File: config.mk
export PLATFORM = asap7
export DESIGN_NAME = proc6_core_flat
export DESIGN_NICKNAME = d
export VERILOG_FILES = /design/src/rtl/proc6_core_if.sv /design/src/rtl/proc6_core.sv /design/src/flat_wrapper.sv
export SDC_FILE = /design/constraint.sdc
export NUM_CORES = 1
export LEC_CHECK = 0
export BUFFER_PORTS_ARGS = -buffer_cell BUFx2_ASAP7_75t_R
export CORE_MARGIN = 1
export CORE_UTILIZATION = 65
export CORNER = TC
export CTS_BUF_LIST = BUFx4_ASAP7_75t_R BUFx8_ASAP7_75t_R
export CTS_CLUSTER_DIAMETER = 25
export CTS_CLUSTER_SIZE = 30
export DETAILED_ROUTE_END_ITERATION = 8
export PLACE_DENSITY = 0.85
export RECOVER_POWER = 25
export SLEW_MARGIN = 20
export SYNTH_ARGS = -nofsm -noshare
export SYNTH_HDL_FRONTEND = slang
export SYNTH_SLANG_ARGS = --single-unit
File: constraint.sdc
# times in ps, capacitances in fF
create_clock -name clk -period 1420 [get_ports clk]
set_clock_uncertainty 5 [all_clocks]
set_input_delay 71 -clock clk [delete_from_list [all_inputs] [get_ports clk]]
set_output_delay 71 -clock clk [all_outputs]
set_load 2 [all_outputs]
File: src/rtl/proc6_core_if.sv
// Instruction and data memory bus for proc6_core.
// Latency: none, this is wiring only.
// Backpressure: each strobe is held until the memory returns its ack.
interface proc6_core_if #(
  parameter int DW = 16,
  parameter int AW = 16
);
  logic [AW-1:0] i_addr;
  logic          i_rd;
  logic          i_ack;
  logic [15:0]   i_data;
  logic [AW-1:0] d_addr;
  logic          d_rd;
  logic          d_wr;
  logic          d_ack;
  logic [DW-1:0] r_data;
  logic [DW-1:0] w_data;

  // Core side drives addresses, strobes and write data.
  modport master (
    output i_addr, i_rd, d_addr, d_rd, d_wr, w_data,
    input  i_ack, i_data, d_ack, r_data
  );

  // Memory side answers with acks and read data.
  modport slave (
    input  i_addr, i_rd, d_addr, d_rd, d_wr, w_data,
    output i_ack, i_data, d_ack, r_data
  );
endinterface

File: src/rtl/proc6_core.sv
// Small multi-cycle accumulator-free processor: fetch, decode, execute FSM.
// Latency: 3 cycles per instruction with zero-wait memory, plus memory wait states.
// Backpressure: FETCH/LOAD/STORE stall with their strobe held until the ack arrives.
module proc6_core #(
  parameter int DW       = 16,
  parameter int RF_DEPTH = 16,
  parameter int AW       = 16
) (
  input  logic         clk,
  input  logic         rst,
  proc6_core_if.master bus,
  output logic         halted,
  output logic         illegal
);

  localparam int IW = (RF_DEPTH > 1) ? $clog2(RF_DEPTH) : 1;

  typedef enum logic [2:0] {
    FETCH, DECODE, LOAD, STORE, ALU, LDC, JMPZ, HALTED
  } state_t;

  state_t        state;
  state_t        state_nxt;
  logic [AW-1:0] pc;
  logic [15:0]   ir;
  logic [DW-1:0] rf [RF_DEPTH];

  logic [3:0]    op;
  logic [IW-1:0] ra;
  logic [IW-1:0] rb;
  logic [IW-1:0] rc;
  logic [7:0]    d;
  logic [DW-1:0] sext_dw;
  logic [AW-1:0] sext_aw;
  logic [DW-1:0] alu_res;

  assign op = ir[15:12];
  assign ra = ir[8 +: IW];
  assign rb = ir[4 +: IW];
  assign rc = ir[0 +: IW];
  assign d  = ir[7:0];

  // Signed casts give sign extension for any width down to 8 bits.
  assign sext_dw = DW'(signed'(d));
  assign sext_aw = AW'(signed'(d));

  // Register reads are combinational, so ra==rb==rc sees pre-write values.
  assign alu_res = (op == 4'd4) ? (rf[rb] - rf[rc]) : (rf[rb] + rf[rc]);

  // State register.
  always_ff @(posedge clk) begin
    if (rst) state <= FETCH;
    else     state <= state_nxt;
  end

  // Next-state decode; memory states wait for their ack.
  always_comb begin
    state_nxt = state;
    case (state)
      FETCH:  if (bus.i_ack) state_nxt = DECODE;
      DECODE: begin
        case (op)
          4'd0:       state_nxt = LOAD;
          4'd1:       state_nxt = STORE;
          4'd2, 4'd4: state_nxt = ALU;
          4'd3:       state_nxt = LDC;
          4'd5:       state_nxt = JMPZ;
          4'd6:       state_nxt = HALTED;
          default:    state_nxt = FETCH;
        endcase
      end
      LOAD:   if (bus.d_ack) state_nxt = FETCH;
      STORE:  if (bus.d_ack) state_nxt = FETCH;
      ALU:    state_nxt = FETCH;
      LDC:    state_nxt = FETCH;
      JMPZ:   state_nxt = FETCH;
      HALTED: state_nxt = HALTED;
      default: state_nxt = FETCH;
    endcase
  end

  // Moore outputs: strobes come from state only, so at most one is ever high.
  assign bus.i_rd   = (state == FETCH);
  assign bus.d_rd   = (state == LOAD);
  assign bus.d_wr   = (state == STORE);
  assign bus.i_addr = pc;
  assign bus.d_addr = (bus.d_rd || bus.d_wr) ? AW'(d) : '0;
  assign bus.w_data = bus.d_wr ? rf[ra] : '0;
  assign halted     = (state == HALTED);

  // Datapath: PC, IR, register file and the sticky illegal flag.
  always_ff @(posedge clk) begin
    if (rst) begin
      pc      <= '0;
      ir      <= '0;
      illegal <= 1'b0;
      for (int i = 0; i < RF_DEPTH; i++) rf[i] <= '0;
    end else begin
      case (state)
        FETCH: begin
          if (bus.i_ack) begin
            ir <= bus.i_data;
            pc <= pc + AW'(1);
          end
        end
        DECODE: if (op > 4'd6) illegal <= 1'b1;
        LOAD:   if (bus.d_ack) rf[ra] <= bus.r_data;
        ALU:    rf[ra] <= alu_res;
        LDC:    rf[ra] <= sext_dw;
        // PC already points past the branch, so back off by one.
        JMPZ:   if (rf[ra] == '0) pc <= pc + sext_aw - AW'(1);
        default: ;
      endcase
    end
  end

endmodule

File: src/flat_wrapper.sv
// flat-port wrapper written by rule: the top's interface ports become plain ports
module proc6_core_flat 
#(
  parameter int DW       = 16,
  parameter int RF_DEPTH = 16,
  parameter int AW       = 16
)
  (clk, rst, halted, illegal, bus_i_addr, bus_i_rd, bus_d_addr, bus_d_rd, bus_d_wr, bus_w_data, bus_i_ack, bus_i_data, bus_d_ack, bus_r_data);
  proc6_core_if #(.DW(DW), .AW(AW)) bus_i ();
  input  logic clk;
  input  logic rst;
  output logic halted;
  output logic illegal;
  output wire logic [$bits(bus_i.i_addr)-1:0] bus_i_addr;
  output wire logic [$bits(bus_i.i_rd)-1:0] bus_i_rd;
  output wire logic [$bits(bus_i.d_addr)-1:0] bus_d_addr;
  output wire logic [$bits(bus_i.d_rd)-1:0] bus_d_rd;
  output wire logic [$bits(bus_i.d_wr)-1:0] bus_d_wr;
  output wire logic [$bits(bus_i.w_data)-1:0] bus_w_data;
  input wire logic [$bits(bus_i.i_ack)-1:0] bus_i_ack;
  input wire logic [$bits(bus_i.i_data)-1:0] bus_i_data;
  input wire logic [$bits(bus_i.d_ack)-1:0] bus_d_ack;
  input wire logic [$bits(bus_i.r_data)-1:0] bus_r_data;
  assign bus_i_addr = bus_i.i_addr;
  assign bus_i_rd = bus_i.i_rd;
  assign bus_d_addr = bus_i.d_addr;
  assign bus_d_rd = bus_i.d_rd;
  assign bus_d_wr = bus_i.d_wr;
  assign bus_w_data = bus_i.w_data;
  assign bus_i.i_ack = bus_i_ack;
  assign bus_i.i_data = bus_i_data;
  assign bus_i.d_ack = bus_d_ack;
  assign bus_i.r_data = bus_r_data;
  proc6_core #(.DW(DW), .RF_DEPTH(RF_DEPTH), .AW(AW)) u_core (.clk(clk), .rst(rst), .bus(bus_i), .halted(halted), .illegal(illegal));
endmodule
==> flow_summary.yaml, run 1 <==
route:
  drtIter0Drc: 924
  drtPass1Iterations: 4
  antenna_violating_nets_post_route: 0
  wl_on_m2_mm: 2.73
  vias_per_cell: 9.68
  finalWirelength_mm: 10.2
  average_wire_per_standard_cell_um: 3.36
  detailroute.wirelength.m4_mm: 1.86
  vias: 29333
  wl_m3_mm: 5.03
  route.detailed.drc: 0
pwr:
  leakagePower_nw: 344
  vdd_ir_drop_max_uv: 2140
  report.power.total_mw: 1.30
  power_per_cell_area_nw_per_um2: 3800
grt:
  grt_first_pass_wirelength_mm: 14.7
  track_usage_pct: 19.0
  globalRoute.totalOverflow: 0
  first_global_vias: 25501
  grt_max_degree: 151
placement:
  placement.io_buffers: 80
  place_congestion: 0.645
  hpwl_mm: 6.39
cts:
  tritoncts: "done"
  cts-hold-fix-buffers: 0
  worst_setup_hold_path_clk_slew_ps: 36
  clock_buffers_created_by_tritoncts: 14
  cts-resized-gates: 0
  clockBufferDepth: 3
  post_cts.repair.setup_buffers: 0
  cts_htree_levels: 1
  cts_root_buffer: "BUFx8_ASAP7_75t_R"
  clock-sinks: 304
  clk-insertion-delay-late_ps: 92
layout:
  filler_cell_count: 2751
  antenna_diode_count: 0
  design.final.nets: 2895
  area_used_by_multi_input_combinational_logic_um2: 225
  area_overhead_of_the_layout_relative_to_synthesis_pct: -0.668
  layout.area.seq_um2: 88.7
  layout_cell_share_with_drive_strength_beyond_1_pct: 36.2
setup_path:
  cp_max_stage_cell: "DFFHQNx1_ASAP7_75t_R"
  path_buf_inv: 3
  critPathCaptureType: "flip-flop"
  worst_setup_path_start_kind: "flip-flop"
  critPathMaxFanout: 39
  top_family_by_delay_on_critical_path: "compound AO/OA/AOI/OAI gates"
  timing.critical_path.slowest_cell_delay_ps: 188
  path_class: "reg -> reg"
  worstPathCellList: "INVx1 > BUFx2 > OA211x2 > OR3x1 > AND3x1 > OR3x1 > INVx1 > FAx1 > OR2x2 > OA22x2 > OA211x2 > AO31x2 > MAJx2 > OA211x2 > OA21x2 > OR3x1 > AO32x1 > OAI21x1"
  worst_ep_arrival_time_ps: 1136
  worst_ep_required_time_ps: 1487
sta:
  max_slew.worst_pin.slew_ps: 408
  finalWorstPathRequiredPeriod_ps: 1068
  timing.final.crit_share_pct: 75.2
  slew_viol_final: 133
  rsz0062_at_grt: "false"
  finalHoldViolations: 0
  setup_total_negative_slack_ps: 0
  setup_violations: 0
  timing.max_slew.rel_slack_pct: -27.5
  highest_attainable_clock_frequency_mhz: 936
yosys:
  synthesis.yosys.warnings: 1
  synthesis.area_per_instance_um2: 0.115
  synth_cells: 2992
  synthFlopType: "DFFHQNx1_ASAP7_75t_R"
  postSynthRegisterBits: 304
  synth-seq-area-share_pct: 25.7
  synth.cell_area_um2: 345
  ys_async_sr_fraction_pct: 0
  netlist-cell-type-count: 45
floorplanning:
  full_die_area_um2: 627
  core_um2: 528
  boundaryPins: 89
  die_w_um: 25.0
  die_height_um: 25.0
  initial_core_util_pct: 65.3
  placementRows: 85
status:
  violations_in_the_final_reports: "slew limit"
  status: "finished with violations"
worst_hold_path:
  hold_path_class: "in -> reg"
flow_run:
  cap_viol_max_count: 0
area by class of cell:
class,count,share of cell area [%]
clock buffer,23,1.00
clock inverter,1,0.162
inverter,215,2.77
multi-input combinational,2193,65.7
sequential,304,25.9
tap,170,1.45
tie,8,0.102
timing repair buffer,117,2.91
registers in the layout, indices dropped and copies added (netlist names), named ones only:
register / cells
u_core.rf: 256
u_core.state: 3
u_core.ir: 16
u_core.bus.i_addr: 16
u_core.illegal: 1
metrics by stage:
step / utilization [%] / area [um^2] / std cells / hold slack (ps) / worst slack [ps]
global placement: 64.0 / 338 / 3003 / 48.3 / 535
detailed placement: 64.0 / 338 / 3003 / 48.7 / 524
CTS: 64.8 / 342 / 3027 / 3.45 / 517
global route: 64.9 / 343 / 3031 / 1.80 / 357
finish: 64.9 / 343 / 3031 / 2.92 / 352
floorplan: - / 345 / 2999 / 46.9 / 551
kinds of logic after synthesis:
group,count (synthesis),share of synthesized area (%)
compound gates,1225,38.7
simple gates,896,23.2
buf+inv,494,9.02
flops,304,25.7
xor+xnor,59,2.75
fa+ha+maj,13,0.621
other cells,1,0.0127
Yosys cell counts, types with 10 or more instances:
cell type / instances / share of area [%]
AND2x2_ASAP7_75t_R: 119 / 3.0
AND3x1_ASAP7_75t_R: 58 / 1.5
AND4x1_ASAP7_75t_R: 16 / 0.47
AO21x1_ASAP7_75t_R: 345 / 8.7
AO22x1_ASAP7_75t_R: 18 / 0.68
AOI21x1_ASAP7_75t_R: 10 / 0.34
AOI22x1_ASAP7_75t_R: 10 / 0.42
BUFx2_ASAP7_75t_R: 252 / 5.3
BUFx3_ASAP7_75t_R: 12 / 0.30
DFFHQNx1_ASAP7_75t_R: 304 / 26
INVx1_ASAP7_75t_R: 214 / 2.7
NAND2x1_ASAP7_75t_R: 360 / 9.1
NOR2x1_ASAP7_75t_R: 105 / 2.7
OA211x2_ASAP7_75t_R: 376 / 13
OA21x2_ASAP7_75t_R: 255 / 7.5
OA31x2_ASAP7_75t_R: 12 / 0.76
OA33x2_ASAP7_75t_R: 16 / 0.68
OAI21x1_ASAP7_75t_R: 144 / 4.9
OR2x2_ASAP7_75t_R: 29 / 0.74
OR3x1_ASAP7_75t_R: 170 / 4.3
OR4x1_ASAP7_75t_R: 20 / 0.59
XNOR2x2_ASAP7_75t_R: 39 / 1.8
XOR2x2_ASAP7_75t_R: 19 / 0.88
power breakdown:
| group | switching [mW] | leakage (nW) | internal [mW] |
|---|---|---|---|
| clock network | 0.0850 | 5.06 | 0.0484 |
| registers | 0.0333 | 67.1 | 0.276 |
| logic | 0.454 | 271 | 0.407 |
cells in the final DEF (no fill, tap or decap), types with 20 or more instances in the layout:
| cell type | synthesis | layout |
|---|---|---|
| XNOR2x2_ASAP7_75t_R | 39 | 39 |
| BUFx3_ASAP7_75t_R | 12 | 25 |
| DFFHQNx1_ASAP7_75t_R | 304 | 300 |
| BUFx2_ASAP7_75t_R | 252 | 82 |
| NOR2x1_ASAP7_75t_R | 105 | 105 |
| OA211x2_ASAP7_75t_R | 376 | 376 |
| INVx1_ASAP7_75t_R | 214 | 213 |
| OA21x2_ASAP7_75t_R | 255 | 255 |
| OAI21x1_ASAP7_75t_R | 144 | 144 |
| AO21x1_ASAP7_75t_R | 345 | 345 |
| AND2x2_ASAP7_75t_R | 119 | 119 |
| AND3x1_ASAP7_75t_R | 58 | 58 |
| OR3x1_ASAP7_75t_R | 170 | 170 |
| OR2x2_ASAP7_75t_R | 29 | 29 |
| NAND2x1_ASAP7_75t_R | 360 | 360 |
| OR4x1_ASAP7_75t_R | 20 | 20 |
per-layer routing:
metal | vias to the layer above | track usage (%) | share of wire, %
M5 | 17 | 6.20 | 5.3
M6 | 2 | 0.0101 | 0.17
M2 | 15471 | 39.5 | 27
M1 | 10262 | - | -
M7 | - | 0.0902 | 0.049
M3 | 3153 | 40.0 | 49
M4 | 428 | 6.56 | 18
path summary, 6_finish.rpt:
path / startpoint / slack, ps / cells past startpoint / to
setup / recovery: flip-flop / 352 / 18 / u_core.rf[4][12]
hold / removal: bus_i_data[7] / 3 / 2 / flip-flop
setup reg to reg: flip-flop / 352 / 18 / u_core.rf[4][12]
hold reg to reg: u_core.illegal / 48 / 1 / u_core.illegal
worst register-to-register path: cells and delay by family (launching register included):
kind	cells	stage delay [ps]
AOI/OAI and AO/OA	8	360
buffers and inverters	3	273
DFF	1	188
and+or+nand+nor	5	151
adders and majority gates	2	75
(Power assumes the default switching activity.)
==> run 2: changes to the inputs <==
--- a/config.mk
+++ b/config.mk
@@ -7,13 +7,13 @@
 export LEC_CHECK = 0
 export BUFFER_PORTS_ARGS = -buffer_cell BUFx2_ASAP7_75t_R
 export CORE_MARGIN = 1
-export CORE_UTILIZATION = 65
+export CORE_UTILIZATION = 64
 export CORNER = TC
 export CTS_BUF_LIST = BUFx4_ASAP7_75t_R BUFx8_ASAP7_75t_R
 export CTS_CLUSTER_DIAMETER = 25
 export CTS_CLUSTER_SIZE = 30
 export DETAILED_ROUTE_END_ITERATION = 8
-export PLACE_DENSITY = 0.85
+export PLACE_DENSITY = 0.84
 export RECOVER_POWER = 25
 export SLEW_MARGIN = 20
 export SYNTH_ARGS = -nofsm -noshare
==> constraint.sdc (replaced) <==
# times in ps, capacitances in fF
create_clock -name clk -period 1090 [get_ports clk]
set_clock_uncertainty 5 [all_clocks]
set_input_delay 54.5 -clock clk [delete_from_list [all_inputs] [get_ports clk]]
set_output_delay 54.5 -clock clk [all_outputs]
set_load 2 [all_outputs]
==> flow_summary.yaml, run 2 (synthesized netlist as in run 1, its figures left out) <==
layout:
  most-common-layout-cells: "376 x OA211x2_ASAP7_75t_R, 360 x NAND2x1_ASAP7_75t_R, 345 x AO21x1_ASAP7_75t_R"
  stdcell_count: 3053
  antenna_diode_count: 0
  layout_cell_share_with_drive_strength_beyond_1_pct: 36.7
  post-route-cell-area_um2: 345
  design.final.nets: 2917
  largest_register: "u_core.rf"
  filler_cell_count: 2774
  max_reg_flops: 256
  area_overhead_of_the_layout_relative_to_synthesis_pct: 0.114
  layout.cells.most_common: "OA211x2_ASAP7_75t_R"
grt:
  grt_first_pass_wirelength_mm: 14.9
  grt_max_degree: 143
  first_global_vias: 25463
  globalRoute.totalOverflow: 0
  track_usage_pct: 18.9
placement:
  hpwl_mm: 6.51
  placement.setup.worst_slack_ps: 178
  placement.io_buffers: 80
  placed_area_um2: 338
  post-place-cells: 3004
  place_congestion: 0.664
setup_path:
  worst_ep_required_time_ps: 1164
  path_class: "reg -> reg"
  timing.critical_path.slowest_cell_delay_ps: 242
  cp_max_stage_cell: "DFFHQNx1_ASAP7_75t_R"
  cp_common_cell: "OA211x2_ASAP7_75t_R"
  worst_setup_path_start_kind: "flip-flop"
  critPathMaxFanout: 110
  worstPathCellList: "BUFx2 > BUFx24 > NAND2x1 > OA211x2 > OR3x1 > OA211x2 > NOR2x1 > AND4x1 > AND3x1 > AND3x1 > NAND2x1 > AND2x2 > INVx1 > OA211x2 > XNOR2x2 > AND2x2"
  crit_path_end: "u_core.bus.i_addr[1]"
  critPathCaptureType: "flip-flop"
  worst_ep_arrival_time_ps: 1071
  r2r_cells: 16
  ff2ff_setup_slack_ps: 93
  rr_endpoint: "u_core.bus.i_addr[1]"
pwr:
  power.sequential.fraction_pct: 23.8
  vdd_ir_drop_max_uv: 2380
  net-switching-power_mw: 0.752
  leakagePower_nw: 348
  power_switching_share_pct: 43.9
  clock_power_share_pct: 10.2
  power_per_cell_area_nw_per_um2: 4960
  comb_power_share_pct: 66.1
  p_int_mw: 0.960
  report.power.total_mw: 1.71
cts:
  post_cts.repair.setup_buffers: 0
  worst_setup_hold_path_clk_slew_ps: 35
  clockBufferDepth: 3
  cts_htree_levels: 1
  clock_buffers_created_by_tritoncts: 14
  cts_root_buffer: "BUFx8_ASAP7_75t_R"
  cts-resized-gates: 0
  clock-sinks: 304
  clk-insertion-delay-late_ps: 93
  cts-hold-fix-buffers: 16
  tritoncts: "done"
flow_run:
  cap_viol_max_count: 1
floorplanning:
  die_w_um: 25.2
  placementRows: 85
  initial_core_util_pct: 64.9
  full_die_area_um2: 636
  die_height_um: 25.2
  boundaryPins: 89
  core_um2: 532
route:
  vias_per_cell: 9.81
  average_wire_per_standard_cell_um: 3.44
  vias: 29964
  drtPass1Iterations: 5
  antenna_violating_nets_post_route: 0
  finalWirelength_mm: 10.5
  drtIter0Drc: 964
  route.detailed.drc: 0
sta:
  setup_violations: 0
  highest_attainable_clock_frequency_mhz: 1000
  setup_total_negative_slack_ps: 0
  slew_viol_final: 82
  finalHoldViolations: 0
  timing.final.crit_share_pct: 91.5
  timing.max_slew.rel_slack_pct: -59.5
  max_slew.worst_pin.slew_ps: 510
  finalWorstPathRequiredPeriod_ps: 997
  fin_ws_ps: 93.0
  rsz0062_at_grt: "false"
status:
  status: "finished with violations"
  violations_in_the_final_reports: "capacitance limit, slew limit"
worst_hold_path:
  hold_path_class: "in -> reg"
## run 2: changes by cell type in the layout (fill, tap and decap cells not counted)
cell / before / now
BUFx2_ASAP7_75t_R: 82 / 99
BUFx24_ASAP7_75t_R: 0 / 4
BUFx16f_ASAP7_75t_R: 2 / 0
BUFx3_ASAP7_75t_R: 25 / 27
BUFx6f_ASAP7_75t_R: 6 / 7
DFFHQNx1_ASAP7_75t_R: 300 / 299
DFFHQNx3_ASAP7_75t_R: 3 / 4
## run 2: power groups by stage
| stage | Combinational, mW | Sequential, mW | Clock (mW) |
|---|---|---|---|
| finish | 1.13 | 0.407 | 0.174 |
| global route | 1.15 | 0.408 | 0.179 |
| CTS | 1.09 | 0.406 | 0.171 |
| detailed placement | 1.08 | 0.421 | 0 |
| global placement | 1.07 | 0.421 | 0 |
| floorplan | 1.00 | 0.390 | 0 |
## run 2: routing by layer
layer / vias to the layer above / track usage [%] / wire, um
M7: - / 0.341 / 32
M6: 11 / 0.235 / 47
M5: 38 / 6.18 / 565
M4: 549 / 7.22 / 2050
M3: 3411 / 38.8 / 5010
M2: 15648 / 39.8 / 2800
M1: 10307 / - / -
## run 2: worst min-delay path by stage
stage	from	end	slack, ps	cells after the start
2_1_floorplan	u_core.illegal	u_core.illegal	47	1
3_3_place_gp	u_core.illegal	u_core.illegal	48	1
3_5_place_dp	u_core.illegal	u_core.illegal	49	1
4_1_cts	bus_i_data[12]	u_core.ir[12]	0.3	3
5_1_grt	bus_i_data[14]	u_core.ir[14]	0.3	3
6_report	bus_i_data[13]	u_core.ir[13]	1	3
## run 2: stage by stage
step | hold slack [ps] | utilization [%]
2_1_floorplan | 46.9 | -
6_report | 1.12 | 65.0
3_5_place_dp | 49.3 | 63.6
4_1_cts | 0.309 | 64.6
5_1_grt | 0.322 | 65.0
3_3_place_gp | 48.2 | 63.6
## run 2: area by class of cell
| cell class | count | area, um^2 | share of cell area (%) |
|---|---|---|---|
| Multi-Input combinational cell | 2193 | 225 | 65.2 |
| Clock buffer | 23 | 3.44 | 0.996 |
| Tie cell | 8 | 0.350 | 0.101 |
| Clock inverter | 1 | 0.554 | 0.160 |
| Tap cell | 170 | 4.96 | 1.44 |
| Sequential cell | 304 | 88.8 | 25.7 |
| Timing Repair Buffer | 139 | 12.7 | 3.66 |
| Inverter | 215 | 9.48 | 2.74 |
## run 2: critical path: cells and delay by family, from the launching register on
kind / cells / cell delay, ps
xor gates and xnor gates: 1 / 24
AOI/OAI and AO/OA: 3 / 120
and+or+nand+nor: 9 / 281
DFF: 1 / 242
buffers and inverters: 3 / 223
==> run 3: changes to the inputs <==
--- a/config.mk
+++ b/config.mk
@@ -9,7 +9,7 @@
 export CORE_MARGIN = 1
 export CORE_UTILIZATION = 64
 export CORNER = TC
-export CTS_BUF_LIST = BUFx4_ASAP7_75t_R BUFx8_ASAP7_75t_R
+export CTS_BUF_LIST = BUFx4_ASAP7_75t_R
 export CTS_CLUSTER_DIAMETER = 25
 export CTS_CLUSTER_SIZE = 30
 export DETAILED_ROUTE_END_ITERATION = 8
==> flow_summary.yaml, run 3 (synthesized netlist as in run 1, its figures left out) <==
status:
  violations_in_the_final_reports: "hold timing, capacitance limit, slew limit"
  status: "finished with violations"
layout:
  stdcell_count: 3084
  layout_cell_share_with_drive_strength_beyond_1_pct: 37.4
  end_of_flow_core_utilization_pct: 65.2
  area_overhead_of_the_layout_relative_to_synthesis_pct: 0.452
  largest_register: "u_core.rf"
  antenna_diode_count: 0
  layout.cells.most_common: "OA211x2_ASAP7_75t_R"
  design.final.nets: 2948
  max_reg_flops: 256
  most-common-layout-cells: "376 x OA211x2_ASAP7_75t_R, 360 x NAND2x1_ASAP7_75t_R, 345 x AO21x1_ASAP7_75t_R"
setup_path:
  critPathCaptureType: "flip-flop"
  worst_ep_required_time_ps: 1184
  path_class: "reg -> reg"
  worst_ep_arrival_time_ps: 1129
  timing.critical_path.slowest_cell_delay_ps: 255
  worstPathCellList: "BUFx2 > BUFx24 > NAND2x1 > OA211x2 > OR3x1 > OA211x2 > NOR2x1 > AND4x1 > AND3x1 > AND3x1 > NAND2x1 > AND2x2 > INVx1 > OA211x2 > XNOR2x2 > AND2x2"
  cp_common_cell: "OA211x2_ASAP7_75t_R"
  cp_max_stage_cell: "DFFHQNx1_ASAP7_75t_R"
  worst_setup_path_start_kind: "flip-flop"
  critPathMaxFanout: 110
floorplanning:
  core_um2: 532
  initial_core_util_pct: 64.9
  die_height_um: 25.2
  placementRows: 85
  boundaryPins: 89
  full_die_area_um2: 636
  die_w_um: 25.2
pwr:
  vdd_ir_drop_max_uv: 2680
  leakagePower_nw: 348
  power_per_cell_area_nw_per_um2: 4890
cts:
  worst_setup_hold_path_clk_slew_ps: 61
  clockBufferDepth: 3
  clk-insertion-delay-late_ps: 116
  cts_root_buffer: "BUFx4_ASAP7_75t_R"
  cts_htree_levels: 1
  tritoncts: "done"
  clock_buffers_created_by_tritoncts: 14
  clock-sinks: 304
  post_cts.repair.setup_buffers: 0
sta:
  hold-worst-slack_ps: -2.37
  finalHoldViolations: 2
  max_slew.worst_pin.slew_ps: 510
  setup_total_negative_slack_ps: 0
  timing.max_slew.rel_slack_pct: -59.5
  timing.final.crit_share_pct: 95.0
  highest_attainable_clock_frequency_mhz: 966
  setup_violations: 0
  rsz0062_at_grt: "false"
  slew_viol_final: 104
  finalWorstPathRequiredPeriod_ps: 1036
route:
  vias: 30352
  average_wire_per_standard_cell_um: 3.43
  drtIter0Drc: 937
  route.detailed.drc: 0
  finalWirelength_mm: 10.6
  vias_per_cell: 9.84
  drtPass1Iterations: 5
  antenna_violating_nets_post_route: 0
grt:
  grt_max_degree: 143
  first_global_vias: 25617
  grt_first_pass_wirelength_mm: 15.0
  track_usage_pct: 19.0
  globalRoute.totalOverflow: 0
placement:
  place_congestion: 0.664
  hpwl_mm: 6.51
  placement.io_buffers: 80
  post-place-cells: 3004
flow_run:
  cap_viol_max_count: 1
worst_hold_path:
  hold_path_class: "in -> reg"
[run 3: routing by layer]
| metal | global-route usage [%] | routed length [um] |
|---|---|---|
| M6 | 0.235 | 45 |
| M3 | 39.1 | 5070 |
| M7 | 0.446 | 38 |
| M4 | 7.48 | 2070 |
| M2 | 39.7 | 2800 |
| M5 | 6.03 | 564 |
[run 3: where the power goes]
group          internal [mW]  switching [mW]
Combinational          0.542           0.595
Clock                 0.0407           0.110
Sequential             0.359          0.0476
Total                  0.942           0.753
[run 3: final cells by class]
class                      count  area (um^2)
multi-input combinational   2193          225
fill                        2770          185
sequential                   304         88.8
timing repair buffer         170         14.9
inverter                     215         9.48
tap                          170         4.96
clock buffer                  23         2.35
clock inverter                 1        0.554
tie                            8        0.350
[run 3: worst paths after layout]
check,start,slack [ps],depth (start not counted),end
setup / recovery,flip-flop,54,16,u_core.bus.i_addr[1]
hold / removal,bus_i_data[4],-2,4,flip-flop
setup reg to reg,flip-flop,54,16,u_core.bus.i_addr[1]
hold reg to reg,u_core.illegal,49,1,u_core.illegal
[run 3: metrics by stage]
| stage | cell area [um^2] | power (mW) | worst slack [ps] |
|---|---|---|---|
| 2_1_floorplan | 345 | 1.39 | 221 |
| 5_1_grt | 347 | 1.72 | 76.3 |
| 3_5_place_dp | 338 | 1.51 | 178 |
| 6_report | 347 | 1.69 | 54.4 |
| 3_3_place_gp | 338 | 1.49 | 184 |
| 4_1_cts | 345 | 1.65 | 161 |
[run 3: worst max-delay path, delay by kind of cell, from the launching register on]
family | cells | cell delay, ps
XOR/XNOR | 1 | 24
AND/OR/NAND/NOR | 9 | 283
buffers and inverters | 3 | 223
AO/OA/AOI/OAI | 3 | 122
flip-flops | 1 | 255
[run 3: what timing repair did]
item / 4_1_cts / 5_1_grt
hold endpoints to repair: 32 / 4
resized for setup: 0 / 0
hold buffers: 47 / 1
